File: src/rtl/memory_port_arbiter_pkg.sv
// Shared definitions for the two-requester memory port arbiter:
// state encodings, grant ids and the idle read-data value.
package memory_arbiter_defs;

  typedef enum logic [1:0] {
    IDLE    = 2'd0,
    GRANT_A = 2'd1,
    GRANT_B = 2'd2
  } arbState_t;

  localparam logic        GRANT_ID_A   = 1'b0;
  localparam logic        GRANT_ID_B   = 1'b1;
  localparam logic [31:0] READ_DEFAULT = 32'hFFFF_FFFF;

endpackage

File: src/rtl/memory_arbiter_timeout.sv
// Grant watchdog: counts granted cycles without completion and flags
// when the count reaches TIMEOUT_CYCLES. Only used with MEMORY_ARBITER_TIMEOUT_EN.
module memory_arbiter_timeout #(
  parameter int TIMEOUT_CYCLES = 255
) (
  input  logic clk,
  input  logic rst,
  input  logic start,    // entering a grant state this cycle
  input  logic advance,  // granted and not completing this cycle
  output logic expired
);

  logic [15:0] count;

  // Cleared on every new grant, advanced on each stalled granted cycle
  always_ff @(posedge clk or posedge rst) begin
    if (rst)          count <= '0;
    else if (start)   count <= '0;
    else if (advance) count <= count + 16'd1;
  end

  assign expired = (count == 16'(TIMEOUT_CYCLES));

endmodule

File: src/rtl/memory_port_arbiter.sv
// Round-robin arbiter sharing one memory port between requesters A and B.
// Grant is registered; mem* outputs are muxed combinationally from it.
// Optional grant timeout enabled by defining MEMORY_ARBITER_TIMEOUT_EN.
module memory_port_arbiter
  import memory_arbiter_defs::*;
#(
  parameter int ADDRESS_WIDTH  = 24,
  parameter int TIMEOUT_CYCLES = 255
) (
  input  logic                     clk,
  input  logic                     rst,
  input  logic [ADDRESS_WIDTH-1:0] reqAAddress,
  input  logic [3:0]               reqAByteSelect,
  input  logic                     reqAEnable,
  input  logic                     reqAWriteEnable,
  input  logic [31:0]              reqADataWrite,
  output logic [31:0]              reqADataRead,
  output logic                     reqABusy,
  input  logic [ADDRESS_WIDTH-1:0] reqBAddress,
  input  logic [3:0]               reqBByteSelect,
  input  logic                     reqBEnable,
  input  logic                     reqBWriteEnable,
  input  logic [31:0]              reqBDataWrite,
  output logic [31:0]              reqBDataRead,
  output logic                     reqBBusy,
  output logic [ADDRESS_WIDTH-1:0] memAddress,
  output logic [3:0]               memByteSelect,
  output logic                     memEnable,
  output logic                     memWriteEnable,
  output logic [31:0]              memDataWrite,
  input  logic [31:0]              memDataRead,
  input  logic                     memBusy,
  output logic                     arbError
);

  arbState_t state, stateNext;
  logic      lastGrant, lastGrantNext;
  logic      grantA, grantB, doneA, doneB;
  logic      expired, timeoutA, timeoutB;

  assign grantA = (state == GRANT_A);
  assign grantB = (state == GRANT_B);
  assign doneA  = grantA && reqAEnable && !memBusy;
  assign doneB  = grantB && reqBEnable && !memBusy;

`ifdef MEMORY_ARBITER_TIMEOUT_EN
  logic timerStart;
  assign timerStart = (stateNext != IDLE) && (stateNext != state);

  memory_arbiter_timeout #(.TIMEOUT_CYCLES(TIMEOUT_CYCLES)) u_timeout (
    .clk     (clk),
    .rst     (rst),
    .start   (timerStart),
    .advance ((grantA || grantB) && !(doneA || doneB)),
    .expired (expired)
  );
  assign arbError = timeoutA || timeoutB;
`else
  assign expired  = 1'b0;
  assign arbError = 1'b0;
`endif

  // A timeout only counts while the requester is still asking and memory stalls
  assign timeoutA = grantA && reqAEnable && memBusy && expired;
  assign timeoutB = grantB && reqBEnable && memBusy && expired;

  // Grant and round-robin history registers
  always_ff @(posedge clk or posedge rst) begin
    if (rst) begin
      state     <= IDLE;
      lastGrant <= GRANT_ID_B;
    end else begin
      state     <= stateNext;
      lastGrant <= lastGrantNext;
    end
  end

  // Arbitration: a finishing or aborting grant hands straight to a waiting peer
  always_comb begin
    stateNext     = state;
    lastGrantNext = lastGrant;
    case (state)
      IDLE: begin
        if (reqAEnable && reqBEnable)
          stateNext = (lastGrant == GRANT_ID_A) ? GRANT_B : GRANT_A;
        else if (reqAEnable) stateNext = GRANT_A;
        else if (reqBEnable) stateNext = GRANT_B;
      end
      GRANT_A: begin
        if (!reqAEnable) begin
          stateNext = reqBEnable ? GRANT_B : IDLE;  // abort, history untouched
        end else if (doneA || timeoutA) begin
          lastGrantNext = GRANT_ID_A;
          stateNext     = reqBEnable ? GRANT_B : IDLE;
        end
      end
      GRANT_B: begin
        if (!reqBEnable) begin
          stateNext = reqAEnable ? GRANT_A : IDLE;
        end else if (doneB || timeoutB) begin
          lastGrantNext = GRANT_ID_B;
          stateNext     = reqAEnable ? GRANT_A : IDLE;
        end
      end
      default: stateNext = IDLE;
    endcase
  end

  // Shared-port mux and requester status; IDLE drives the port to zero
  always_comb begin
    memAddress     = '0;
    memByteSelect  = '0;
    memEnable      = 1'b0;
    memWriteEnable = 1'b0;
    memDataWrite   = '0;
    if (grantA) begin
      memAddress     = reqAAddress;
      memByteSelect  = reqAByteSelect;
      memEnable      = reqAEnable;
      memWriteEnable = reqAWriteEnable;
      memDataWrite   = reqADataWrite;
    end else if (grantB) begin
      memAddress     = reqBAddress;
      memByteSelect  = reqBByteSelect;
      memEnable      = reqBEnable;
      memWriteEnable = reqBWriteEnable;
      memDataWrite   = reqBDataWrite;
    end
    reqABusy     = reqAEnable && !doneA && !timeoutA;
    reqBBusy     = reqBEnable && !doneB && !timeoutB;
    reqADataRead = (grantA && !timeoutA) ? memDataRead : READ_DEFAULT;
    reqBDataRead = (grantB && !timeoutB) ? memDataRead : READ_DEFAULT;
  end

endmodule

File: config.mk
export PLATFORM = ihp-sg13g2
export DESIGN_NAME = memory_port_arbiter
export DESIGN_NICKNAME = d
export VERILOG_FILES = /design/src/rtl/memory_port_arbiter_pkg.sv /design/src/rtl/memory_arbiter_timeout.sv /design/src/rtl/memory_port_arbiter.sv
export SDC_FILE = /design/constraint.sdc
export NUM_CORES = 1
export LEC_CHECK = 0
export ABC_CLOCK_PERIOD_IN_PS = 1100
export BUFFER_PORTS_ARGS = -buffer_cell sg13g2_buf_4
export CAP_MARGIN = 20
export CORE_UTILIZATION = 30
export CTS_CLUSTER_SIZE = 7
export DETAILED_ROUTE_END_ITERATION = 10
export GPL_ROUTABILITY_DRIVEN = 0
export PLACE_DENSITY = 0.91
export SLEW_MARGIN = 30
export SYNTH_ARGS = -nofsm -noshare
export SYNTH_HDL_FRONTEND = slang
export SYNTH_SLANG_ARGS = --single-unit
File: constraint.sdc
create_clock -name clk -period 1.1 [get_ports clk]
set_input_delay 0.165 -clock clk [delete_from_list [all_inputs] [get_ports clk]]
set_output_delay 0.165 -clock clk [all_outputs]
set_load 0.005 [all_outputs]
# Yosys cells after proc, flatten, opt, wreduce, memory -nomap -nowiden
# Index checks and enable logic that the tools add are counted.
dict set report totals {
  reg_bits 3
  in_bits 159
  output_inout_bits 129
  wordCells 53
}
dict set report op_classes {
  n_eq_ne 9
  n_mux 28
  n_reduce_logical 14
}
# cell count
set ops {}
lappend ops {{$mux 32} 4}
lappend ops {{$mux 24} 2}
lappend ops {{$mux 2} 9}
lappend ops {{$mux 1} 9}
lappend ops {{$mux 4} 2}
lappend ops {{$logic_and 1x1->1} 7}
lappend ops {{$ne 3x2->1 const B} 2}
lappend ops {{$pmux 2 s3} 1}
lappend ops {{$reduce_and 5->1} 1}
lappend ops {{$ne 2x1->1 const B} 2}
lappend ops {{$ne 2x2->1 const B} 2}
lappend ops {{$ne 4x4->1 const B} 1}
lappend ops {{$logic_not 1->1} 3}
lappend ops {{$reduce_and 3->1} 1}
lappend ops {{$eq 2x1->1 const B} 1}
lappend ops {{$eq 2x2->1 const B} 1}
lappend ops {{$logic_not 2->1} 1}
lappend ops {{$pmux 1 s2} 1}
lappend ops {{$reduce_bool 2->1} 1}

# Longest topological paths before layout
# Gate-level depths: netlist of run 1.
dict set report logic_depth {
  depth_word 6
  ltp_mapped 7
  depth_no_buf 3
}

# Least setup slack after synthesis of run 1
# No wires, ideal clock.
dict set report synth_path {
  kind {register -> output}
  startpoint {register state[0]}
  endpoint {output port memAddress[0]}
  arrival_time_ns 0.695
  required_ns 0.935
  slack_ns 0.240
  path_stages_with_launch 7
  path_buffers 3
  cell_sequence {dfrbpq_1 nor2b_2 buf_2 buf_8 buf_8 a22oi_1 inv_1}
}
dict set report synth_between {
  elab_chain_cells 3
  word_cells_on_any_way 4
  cone_classes {2 x eq/ne; 2 x mux}
}
# item line
set synth_lines {}
lappend synth_lines {{from (decl)} memory_port_arbiter.sv:36} ;# arbState_t state, stateNext;
lappend synth_lines {{from (signal assigned)} memory_port_arbiter.sv:73} ;# state <= stateNext;
lappend synth_lines {{$eq 2x2->1} memory_port_arbiter.sv:42} ;# assign grantB = (state == GRANT_B);
lappend synth_lines {{$mux 24} memory_port_arbiter.sv:122} ;# end else if (grantB) begin
lappend synth_lines {{$mux 24 (*)} memory_port_arbiter.sv:116} ;# if (grantA) begin
lappend synth_lines {{to (decl)} memory_port_arbiter.sv:26} ;# output logic [ADDRESS_WIDTH-1:0] memAddress,
# Every way passes the cells marked *; elsewhere a longest branch is shown, timed or not.

# Worst setup path after layout of run 1
dict set report layout_path {
  startpoint {register state[0]}
  endpoint {output port memDataWrite[23]}
}
dict set report layout_between {
  elab_chain_cells 3
  word_cells_on_any_way 4
  cone_classes {2 x eq/ne; 2 x mux}
}
# item line
set layout_lines {}
lappend layout_lines {{$eq 2x2->1} memory_port_arbiter.sv:42}
lappend layout_lines {{$mux 32} memory_port_arbiter.sv:122}
lappend layout_lines {{$mux 32 (*)} memory_port_arbiter.sv:116}
lappend layout_lines {{to (decl)} memory_port_arbiter.sv:30} ;# output logic [31:0] memDataWrite,
# Marks and branches as above.

==> summary.txt, run 1 <==
Place
  • Cell area after placement: 0.006476 sq mm
  • Number of port buffers: 286
  • Detailed Place HPWL: 14,960 um

Power
  • Psw: 1.355 mW
  • Switching share of power: 35.67%
  • Power Total: 3.799 mW
  • P_int: 2.444 mW
  • Worst vdd ir: 0.005796 V
  • Clock Power Share: 3.8%
  • Leak: 165.1 nW
  • Flop pwr share: 5.6%
  • PD cells: 525.9 mW/mm^2
  • Combinational share of power: 90.6%

Routing
  • Highest routed layer: Metal5
  • Length of routed wiring on Metal2: 10,350 um
  • Routed vias/inst: 5.414
  • Vias: 2,983
  • Final WL: 18,850 um
  • Routed Antenna Nets: 0
  • Drt pass-1 iters: 4
  • Initial DRC Count: 207
  • DRC violations left: 0
  • Wire per inst: 34.22 um
  • Metal4 Routed Length: 903 um
  • Metal3 routed WL: 7593 um

Global routing
  • Global Route Usage Sum: 13.06%
  • Initial antenna violation count: 0
  • Pin count of the biggest net entering global routing: 9
  • Overflow after GRT: 0
  • Global-route wire length before repair: 22,210 um
  • Number of global-route vias before repair: 2,649

Clocking
  • Post-CTS Hold Fix Bufs: 0
  • CTS tree: done
  • Max clock buf depth: 2
  • CTS root buf: buf_4
  • CTS Buf Count: 3
  • Reg clk slew, reported paths: 0.03 ns
  • Level count of the clock H-tree: 1
  • Insertion delay of the later-clocked pin in the worst-skew pair: 0.16 ns
  • Clock tree sinks: 3

Final layout
  • Final Util: 91.12%
  • Reg area: 150.6 sq um
  • Number of fill cells: 223
  • Design Area, Final: 0.007225 sq mm
  • Number of inserted diodes: 0
  • Area growth syn-to-layout: 185.9%
  • Share of layout cells above drive strength 1: 60.44%
  • Nets: 711
  • Area of the multi-input gates: 0.001462 sq mm

Synth
  • Xor/xnor share of the synthesized area: 0%
  • YS warnings: 1
  • Area share of and/or/nand/nor cells after synthesis: 27.52%
  • Syn_nets: 400
  • Seq/Total Area, Yosys: 5.820%
  • Distinct cell type count after synthesis: 17
  • Cell area after synthesis: 0.002527 sq mm
  • Largest family of logic cells by synthesized area: buffers and inverters
  • Multiplexer share of the synthesized area: 0%
  • Compound-Gate Fraction of Synth Area: 30.30%
  • Syn Inst Count: 241
  • Post-synthesis register bit count: 3
  • Syn_area_per_cell: 10.49 sq um

STA
  • WHS: 0.1907 ns
  • Final worst path period need: 1.162 ns
  • Final setup violation count: 10
  • Fin crit share: 105.6%
  • Final setup margin: -0.06214 ns
  • RSZ-0062 raised after global routing: true
  • Setup TNS: -0.2160 ns
  • Slew @ Worst Pin: 0.1450 ns
  • Max-fanout violation count: 0
  • Max Slew Vio Count: 0
  • Fmax: 0.8605 GHz
  • Slew headroom: 94.22%
  • Setup Skew: 0.004543 ns
  • Final Hold Fails: 0

Floorplan
  • Starting Density: 31.88%
  • Die span in y: 126.8 um
  • Io pins: 288
  • Die Span X: 126.8 um
  • Cell row count: 23
  • Tap cells: 0
  • Die area: 0.01607 sq mm
  • CORE AREA: 0.007929 sq mm

Worst setup path
  • Setup Crit Path Kind: flop to output port
  • Highest cell delay on the worst timing path: 0.19 ns
  • Critical path arrival: 1.00 ns
  • Cell Chain, Critical Path: nor2b_2 -> buf_8 -> buf_8 -> a22oi_1 -> inv_1 -> buf_4
  • Slowest CP cell: dfrbpq_2
  • WP data required: 0.94 ns
  • CP Capture Type: output port
  • Crit path launch type: flop
  • Crit Path Max Fanout: 8
  • Crit path top cell by count: buf_8

Status
  • Outcome: complete, but fails checks
  • Failing checks: setup timing

Run
  • Max-capacitance violation count: 0

Worst hold path
  • Min-delay worst type: primary input to flop
-- cells by family after synthesis --
logic type | after synthesis
flops | 3
other cells | 1
simple gates | 76
compound gates | 71
buf+inv | 90
-- timing repair --
| action | in CTS | in global routing |
|---|---|---|
| resized for setup | 44 | 44 |
| endpoints found under the setup margin | 107 | 87 |
| setup buffers | 0 | 6 |
| pin swaps | 2 | 17 |
-- routing by layer --
layer / GRT usage, % / vias up
Metal1: - / 1398
Metal2: 35.00 / 1446
Metal3: 19.19 / 137
Metal4: 0 / 2
Metal5: 0 / -
-- registers in the layout, summed over array words and instances (netlist names) --
name,cells
lastGrant,1
state,2
-- final timing paths --
path / start / to / slack [ns] / cells past startpoint
max: state[0] / memDataWrite[23] / -0.06 / 6
min: reqAEnable / state[0] / 0.19 / 3
max reg2reg: state[1] / state[0] / 0.32 / 4
min reg2reg: lastGrant / lastGrant / 0.34 / 2
max in group asynchronous: rst / state[1] / 0.81 / 2
min in group asynchronous: rst / state[0] / 0.26 / 2
-- critical path, delay by kind of cell (launching register included) --
family | cells | cell delay, ns
and+or+nand+nor | 1 | 0.14
AOI/OAI and AO/OA | 1 | 0.10
DFF | 1 | 0.19
buffers and inverters | 4 | 0.41
-- cells in the final DEF, fill, tap and decap left out --
cell type  count
a21o_1         3
a21oi_1        4
a22oi_1       62
buf_1          6
buf_16         8
buf_2          5
buf_4        289
buf_8         25
dfrbpq_1       1
dfrbpq_2       2
inv_1         65
inv_2          2
nand2_1        3
nand2b_1      69
nand3b_1       1
nor2b_1        1
nor2b_2        2
o21ai_1        2
tielo          1
-- area by class of cell --
type	instances	share of cell area [%]
sequential	3	2.084
inverter	66	5.023
tie	1	0.1005
multi-input combinational	147	20.24
clock inverter	1	0.07534
clock buffer	3	0.6027
timing repair buffer	330	71.87
-- power groups by stage --
stage	registers, mW	logic [mW]	clock network [mW]
global placement	0.212	2.56	0
floorplan	0.214	1.23	0
CTS	0.216	2.83	0.145
finish	0.214	3.44	0.144
detailed placement	0.213	2.62	0
global route	0.217	3.60	0.152
-- Yosys cell counts (all sizes together) --
master | instances | share of area (%)
a21o | 3 | 1.5
a21oi | 4 | 1.4
a22oi | 62 | 27
buf | 24 | 22
dfrbpq | 3 | 5.8
inv | 66 | 14
nand2 | 3 | 0.86
nand2b | 69 | 25
nand3b | 1 | 0.50
nor2b | 3 | 1.4
o21ai | 2 | 0.72
tielo | 1 | 0.29
-- stage by stage --
| stage | instances | setup slack [ns] |
|---|---|---|
| 2_1_floorplan | 241 | 0.2399 |
| 3_3_place_gp | 541 | 0.09964 |
| 3_5_place_dp | 541 | 0.02099 |
| 4_1_cts | 545 | -0.0006883 |
| 5_1_grt | 551 | -0.1054 |
| 6_report | 551 | -0.06214 |
(Power assumes the default switching activity.)
==> run 2, diff against run 1 <==
- ABC_CLOCK_PERIOD_IN_PS: 1100 -> 1500
- CORE_UTILIZATION: 30 -> 33
- PLACE_DENSITY: 0.91 -> 0.95
- clock period: 1.1 -> 1.5 ns (I/O delays scaled with it)
==> summary.txt, run 2 (synthesized netlist as in run 1, its figures left out) <==
STA
  • Slew @ Worst Pin: 0.1695 ns (+0.02447 ns)
  • Slew headroom: 93.24% (-0.98 points)
  • Fmax: 0.7083 GHz
  • Max-fanout violation count: 0 (unchanged)
  • Fin crit share: 94.13%
  • Final worst path period need: 1.412 ns
  • Max Slew Vio Count: 0 (unchanged)
  • Final setup violation count: 0 (-10)
  • RSZ-0062 raised after global routing: false
  • WHS: 0.2472 ns (+0.05650 ns)
  • Setup TNS: 0 ns (+0.2160 ns)
  • Final setup margin: 0.08810 ns (+0.1502 ns)
  • Setup Skew: 0.0009934 ns (-0.003550 ns)
  • Final Hold Fails: 0 (unchanged)

Worst setup path
  • Worst reg2reg path depth: 4 (unchanged)
  • Crit path launch type: flop
  • CP Capture Type: output port
  • Highest cell delay on the worst timing path: 0.24 ns (+0.05 ns)
  • R2r setup slk: 0.72 ns (+0.40 ns)
  • Buf/Inv on CP: 4 (unchanged)
  • WP data required: 1.27 ns (+0.33 ns)
  • CP delay by family, top: buffers and inverters
  • R2r endpoint: state[1]
  • Crit path top cell by count: buf_1
  • Critical path arrival: 1.19 ns (+0.19 ns)
  • FF-to-FF Start: state[1]
  • Slowest CP cell: dfrbpq_1
  • Crit Path Max Fanout: 8 (unchanged)
  • Cell Chain, Critical Path: nor2b_2 -> buf_8 -> buf_1 -> buf_1 -> nand2b_1 -> buf_4
  • Setup Crit Path Kind: flop to output port

Final layout
  • Number of fill cells: 263 (+18%)
  • Largest regs: state x2, lastGrant x1
  • Max reg flops: 2 (unchanged)
  • Area of the multi-input gates: 0.001462 sq mm (unchanged)
  • Share of layout cells above drive strength 1: 54.40% (-6.0 points)
  • Area growth syn-to-layout: 157.1%
  • Most frequent cells in the layout: buf_4 (289), nand2b_1 (69), inv_1 (67), a22oi_1 (62), buf_1 (33)
  • Number of inserted diodes: 0 (unchanged)
  • Commonest non-fill, non-tap cell in the layout: buf_4
  • Nets: 706 (-0.70%)
  • Design Area, Final: 0.006499 sq mm (-10%)
  • Largest Register: state
  • Reg area: 147.0 sq um (-2.4%)

Clocking
  • CTS Buf Count: 3 (unchanged)
  • Level count of the clock H-tree: 1 (unchanged)
  • Max clock buf depth: 2 (unchanged)
  • Clock tree sinks: 3 (unchanged)
  • CTS tree: done
  • Postcts setup bufs: 0 (unchanged)
  • Insertion delay of the later-clocked pin in the worst-skew pair: 0.16 ns (about the same)
  • CTS root buf: buf_4
  • Reg clk slew, reported paths: 0.03 ns (about the same)

Global routing
  • Layer with the highest usage: Metal2
  • Metal2 usage in global routing: 40.54% (+5.5 points)
  • Overflow after GRT: 0 (unchanged)
  • GR Layer Usage Metal4: 0% (unchanged)
  • Number of global-route vias before repair: 2,782 (+5.0%)
  • Global-route wire length before repair: 24,600 um (+11%)
  • Global Route Usage Sum: 15.11% (+2.0 points)
  • Initial antenna violation count: 0 (unchanged)
  • Pin count of the biggest net entering global routing: 9 (unchanged)
  • Metal3 Use GR: 22.24% (+3.1 points)

Routing
  • Initial DRC Count: 226 (+9.2%)
  • Final WL: 17,200 um (-8.8%)
  • Vias: 2,852 (-4.4%)
  • Drt pass-1 iters: 4 (unchanged)
  • Wire per inst: 31.50 um (-7.9%)
  • Routed Antenna Nets: 0 (unchanged)
  • Routed vias/inst: 5.223 (-3.5%)
  • DRC violations left: 0 (unchanged)

Place
  • Cell area after placement: 0.006447 sq mm (-0.45%)
  • Number of port buffers: 286 (unchanged)
  • Post-Place Setup Slack: 0.2626 ns (+0.2416 ns)
  • Detailed Place HPWL: 16,110 um (+7.7%)

Floorplan
  • Tap cells: 0 (unchanged)
  • CORE AREA: 0.007225 sq mm (-8.9%)
  • Die span in y: 122.5 um (-3.4%)
  • Die area: 0.01501 sq mm (-6.6%)
  • Io pins: 288 (unchanged)
  • Starting Density: 34.98% (+3.1 points)
  • Die Span X: 122.5 um (-3.4%)
  • Cell row count: 22 (-4.3%)

Worst hold path
  • Hold Startpoint: reqAEnable
  • Min-delay worst type: primary input to flop
  • Hold path cells: 3 (unchanged)
  • End point of the worst hold path: state[0]

Power
  • Worst vdd ir: 0.008695 V (+50%)
  • Leak: 132.1 nW (-20%)
  • PD cells: 339.1 mW/mm^2 (-36%)

Run
  • Max-capacitance violation count: 0 (unchanged)

Status
  • Outcome: finished clean
run 2: changes by cell type in the layout (fill, tap and decap cells not counted):
cell	change
buf_1	+27
buf_8	-23
buf_16	-8
dfrbpq_1	+2
dfrbpq_2	-2
inv_1	+2
inv_2	-2
buf_2	-1
run 2: layer usage:
layer   up-vias  share of wire, %  wire [um]
Metal4        0               3.9        663
Metal1     1392                 -          -
Metal5        -                 0          0
Metal3      105                41       7103
Metal2     1355                55       9434
run 2: how the worst max path moves through the flow:
stage          depth (start not counted)  startpoint               end
4_1_cts                                5    state[0]   reqADataRead[3]
3_5_place_dp                           5    state[0]   reqADataRead[3]
5_1_grt                                6    state[0]  reqADataRead[20]
3_3_place_gp                           6    state[0]  reqADataRead[23]
6_report                               6    state[0]  reqADataRead[18]
2_1_floorplan                          6    state[0]     memAddress[0]
run 2: repair_timing:
| item | 4_1_cts | 5_1_grt |
|---|---|---|
| setup endpoints to repair | 0 | 7 |
| hold endpoints to repair | 0 | 0 |
| gates resized for setup | 0 | 2 |
| hold buffers | 0 | 0 |
run 2: layout make-up:
cell class	instances	share of cell area, %
Clock buffer	3	0.6700
Inverter	66	5.528
Multi-Input combinational cell	147	22.50
Clock inverter	1	0.08375
Tie cell	1	0.1117
Sequential cell	3	2.261
Timing Repair Buffer	325	68.84
run 2: where the power goes:
part,internal (mW),switching [mW]
registers,0.145,0.0145
logic,1.12,0.816
clock network,0.0746,0.0309
total,1.34,0.862
run 2: metrics by stage:
stage          utilization, %  total power [mW]  instances
2_1_floorplan               -             1.060        241
3_3_place_gp            89.23             2.006        542
3_5_place_dp            89.23             2.080        542
4_1_cts                 89.90             2.193        546
5_1_grt                 89.95             2.349        546
6_report                89.95             2.204        546
run 2: tightest hold or removal path: stages:
cell     delay, ns
buf_4         0.06
inv_1         0.04
a21oi_1       0.04
==> run 3, diff against run 2 <==
- BUFFER_PORTS_ARGS: -buffer_cell sg13g2_buf_4 -> -buffer_cell sg13g2_buf_2
==> summary.txt, run 3 (synthesized netlist as in run 1, its figures left out) <==
Final layout
  • Most frequent cells in the layout: buf_2 (293), nand2b_1 (69), inv_1 (67), a22oi_1 (62), buf_1 (30)
  • Number of inserted diodes: 0 (unchanged)
  • Commonest non-fill, non-tap cell in the layout: buf_2
  • Largest Register: state
  • Design Area, Final: 0.004971 sq mm (-24%)
  • Share of layout cells above drive strength 1: 55.03% (+0.63 points)
  • Final Util: 68.81% (-21 points)
  • Nets: 707 (+0.14%)
  • Max reg flops: 2 (unchanged)
  • Area growth syn-to-layout: 96.70%
  • Largest regs: state x2, lastGrant x1

Worst setup path
  • Crit path launch type: flop
  • Crit Path Max Fanout: 8 (unchanged)
  • Crit path top cell by count: buf_1
  • Buf/Inv on CP: 4 (unchanged)
  • Critical path arrival: 1.15 ns (-0.04 ns)
  • CP delay by family, top: buffers and inverters
  • Highest cell delay on the worst timing path: 0.25 ns (about the same)
  • CP Capture Type: output port
  • Setup Crit Path Kind: flop to output port
  • Cell Chain, Critical Path: nor2b_2 -> buf_1 -> buf_1 -> a22oi_1 -> inv_1 -> buf_2
  • WP data required: 1.27 ns (about the same)
  • Slowest CP cell: dfrbpq_1

Routing
  • DRC violations left: 0 (unchanged)
  • Vias: 2,738 (-4.0%)
  • Routed Antenna Nets: 0 (unchanged)
  • Wire per inst: 26.83 um (-15%)
  • Initial DRC Count: 194 (-14%)
  • Routed vias/inst: 5.005 (-4.2%)
  • Final WL: 14,680 um (-15%)
  • Drt pass-1 iters: 5 (+1)

Power
  • Power Total: 1.771 mW (-20%)
  • Leak: 181.1 nW (+37%)
  • Switching share of power: 43.88% (+4.8 points)
  • P_int: 0.9936 mW (-26%)
  • Psw: 0.7771 mW (-9.8%)
  • Combinational share of power: 85.1% (-2.9 points)
  • Flop pwr share: 9.1% (+1.8 points)
  • PD cells: 356.2 mW/mm^2 (+5.1%)
  • Worst vdd ir: 0.006255 V (-28%)
  • Clock Power Share: 5.8% (+1.0 points)

Clocking
  • Post-CTS Hold Fix Bufs: 0 (unchanged)
  • Max clock buf depth: 2 (unchanged)
  • CTS root buf: buf_4
  • Level count of the clock H-tree: 1 (unchanged)
  • CTS tree: done
  • Clock tree sinks: 3 (unchanged)
  • Reg clk slew, reported paths: 0.03 ns (about the same)
  • CTS Buf Count: 3 (unchanged)
  • Insertion delay of the later-clocked pin in the worst-skew pair: 0.15 ns (about the same)

STA
  • Max Slew Vio Count: 0 (unchanged)
  • Setup Skew: 0.002356 ns (+0.001363 ns)
  • Final Hold Fails: 0 (unchanged)
  • Max-fanout violation count: 0 (unchanged)
  • RSZ-0062 raised after global routing: false
  • Final setup violation count: 0 (unchanged)
  • Fmax: 0.7298 GHz (+3.0%)
  • Final worst path period need: 1.370 ns (-0.04166 ns)
  • Slew @ Worst Pin: 0.1704 ns (+0.0008712 ns)
  • Slew headroom: 93.20% (about the same)
  • Fin crit share: 91.35% (-2.8 points)
  • Setup TNS: 0 ns (unchanged)

Floorplan
  • Tap cells: 0 (unchanged)
  • Io pins: 288 (unchanged)
  • Cell row count: 22 (unchanged)
  • CORE AREA: 0.007225 sq mm (unchanged)
  • Die span in y: 122.5 um (unchanged)
  • Starting Density: 34.98% (unchanged)
  • Die area: 0.01501 sq mm (unchanged)
  • Die Span X: 122.5 um (unchanged)

Place
  • Number of port buffers: 286 (unchanged)
  • Cell area after placement: 0.004866 sq mm (-25%)
  • Detailed Place HPWL: 13,310 um (-17%)

Worst hold path
  • Min-delay worst type: primary input to flop

Global routing
  • Global Route Usage Sum: 12.34% (-2.8 points)
  • Overflow after GRT: 0 (unchanged)
  • Global-route wire length before repair: 20,630 um (-16%)
  • Pin count of the biggest net entering global routing: 9 (unchanged)
  • Number of global-route vias before repair: 2,548 (-8.4%)
  • Initial antenna violation count: 0 (unchanged)

Status
  • Outcome: finished clean

Run
  • Max-capacitance violation count: 0 (unchanged)
[run 3: cell count changes in the layout (fill, tap and decap cells not counted)]
| cell | change |
|---|---|
| buf_2 | +289 |
| buf_4 | -286 |
| buf_1 | -3 |
| buf_8 | +1 |
[run 3: worst reg2reg max path, delay by kind of cell (launching register included)]
family	cells	stage delay, ns
buffers and inverters	1	0.16
DFF	1	0.20
AOI/OAI and AO/OA	2	0.18
and+or+nand+nor	1	0.09
[run 3: final cells by class]
class | instances | area (sq um)
timing repair buffer | 326 | 2947
clock inverter | 1 | 5.443
inverter | 66 | 359.3
sequential | 3 | 147.0
clock buffer | 3 | 43.55
tie | 1 | 7.258
multi-input combinational | 147 | 1462
fill | 399 | 2253
[run 3: stage by stage]
stage               setup slack, ns  std cells  hold WS [ns]
CTS                         0.06615        540        0.2488
finish                       0.1298        547        0.2539
global placement             0.3105        536        0.3085
floorplan                    0.5799        241        0.2898
detailed placement           0.2470        536        0.3210
global route               0.002153        547        0.2751
[run 3: what timing repair did]
item / 4_1_cts / 5_1_grt
setup buffers: 0 / 7
resized for setup: 0 / 2
endpoints found under the setup margin: 0 / 15
[run 3: worst paths after layout]
check,slack [ns],endpoint,cells after the start,start
worst max-delay path,0.13,memAddress[9],6,state[0]
worst min-delay path,0.25,state[0],3,reqAEnable
min in group asynchronous,0.34,lastGrant,2,rst
worst min register to register,0.33,lastGrant,2,lastGrant
worst max register to register,0.74,state[0],4,state[1]
max in group asynchronous,1.14,state[1],2,rst
[run 3: routing by layer]
metal | global-route usage [%] | wire length, um | up-vias
Metal4 | 0.03071 | 642 | 0
Metal5 | 0 | 0 | -
Metal2 | 34.03 | 8134 | 1227
Metal3 | 17.45 | 5899 | 128
Metal1 | - | - | 1383
[run 3: power by group through the flow]
stage / Combinational (mW) / Clock, mW / Sequential [mW]
after global placement: 1.42 / 0 / 0.159
after floorplan: 0.903 / 0 / 0.157
final: 1.51 / 0.103 / 0.161
after global routing: 1.65 / 0.107 / 0.165
after detailed placement: 1.47 / 0 / 0.161
after CTS: 1.48 / 0.105 / 0.161
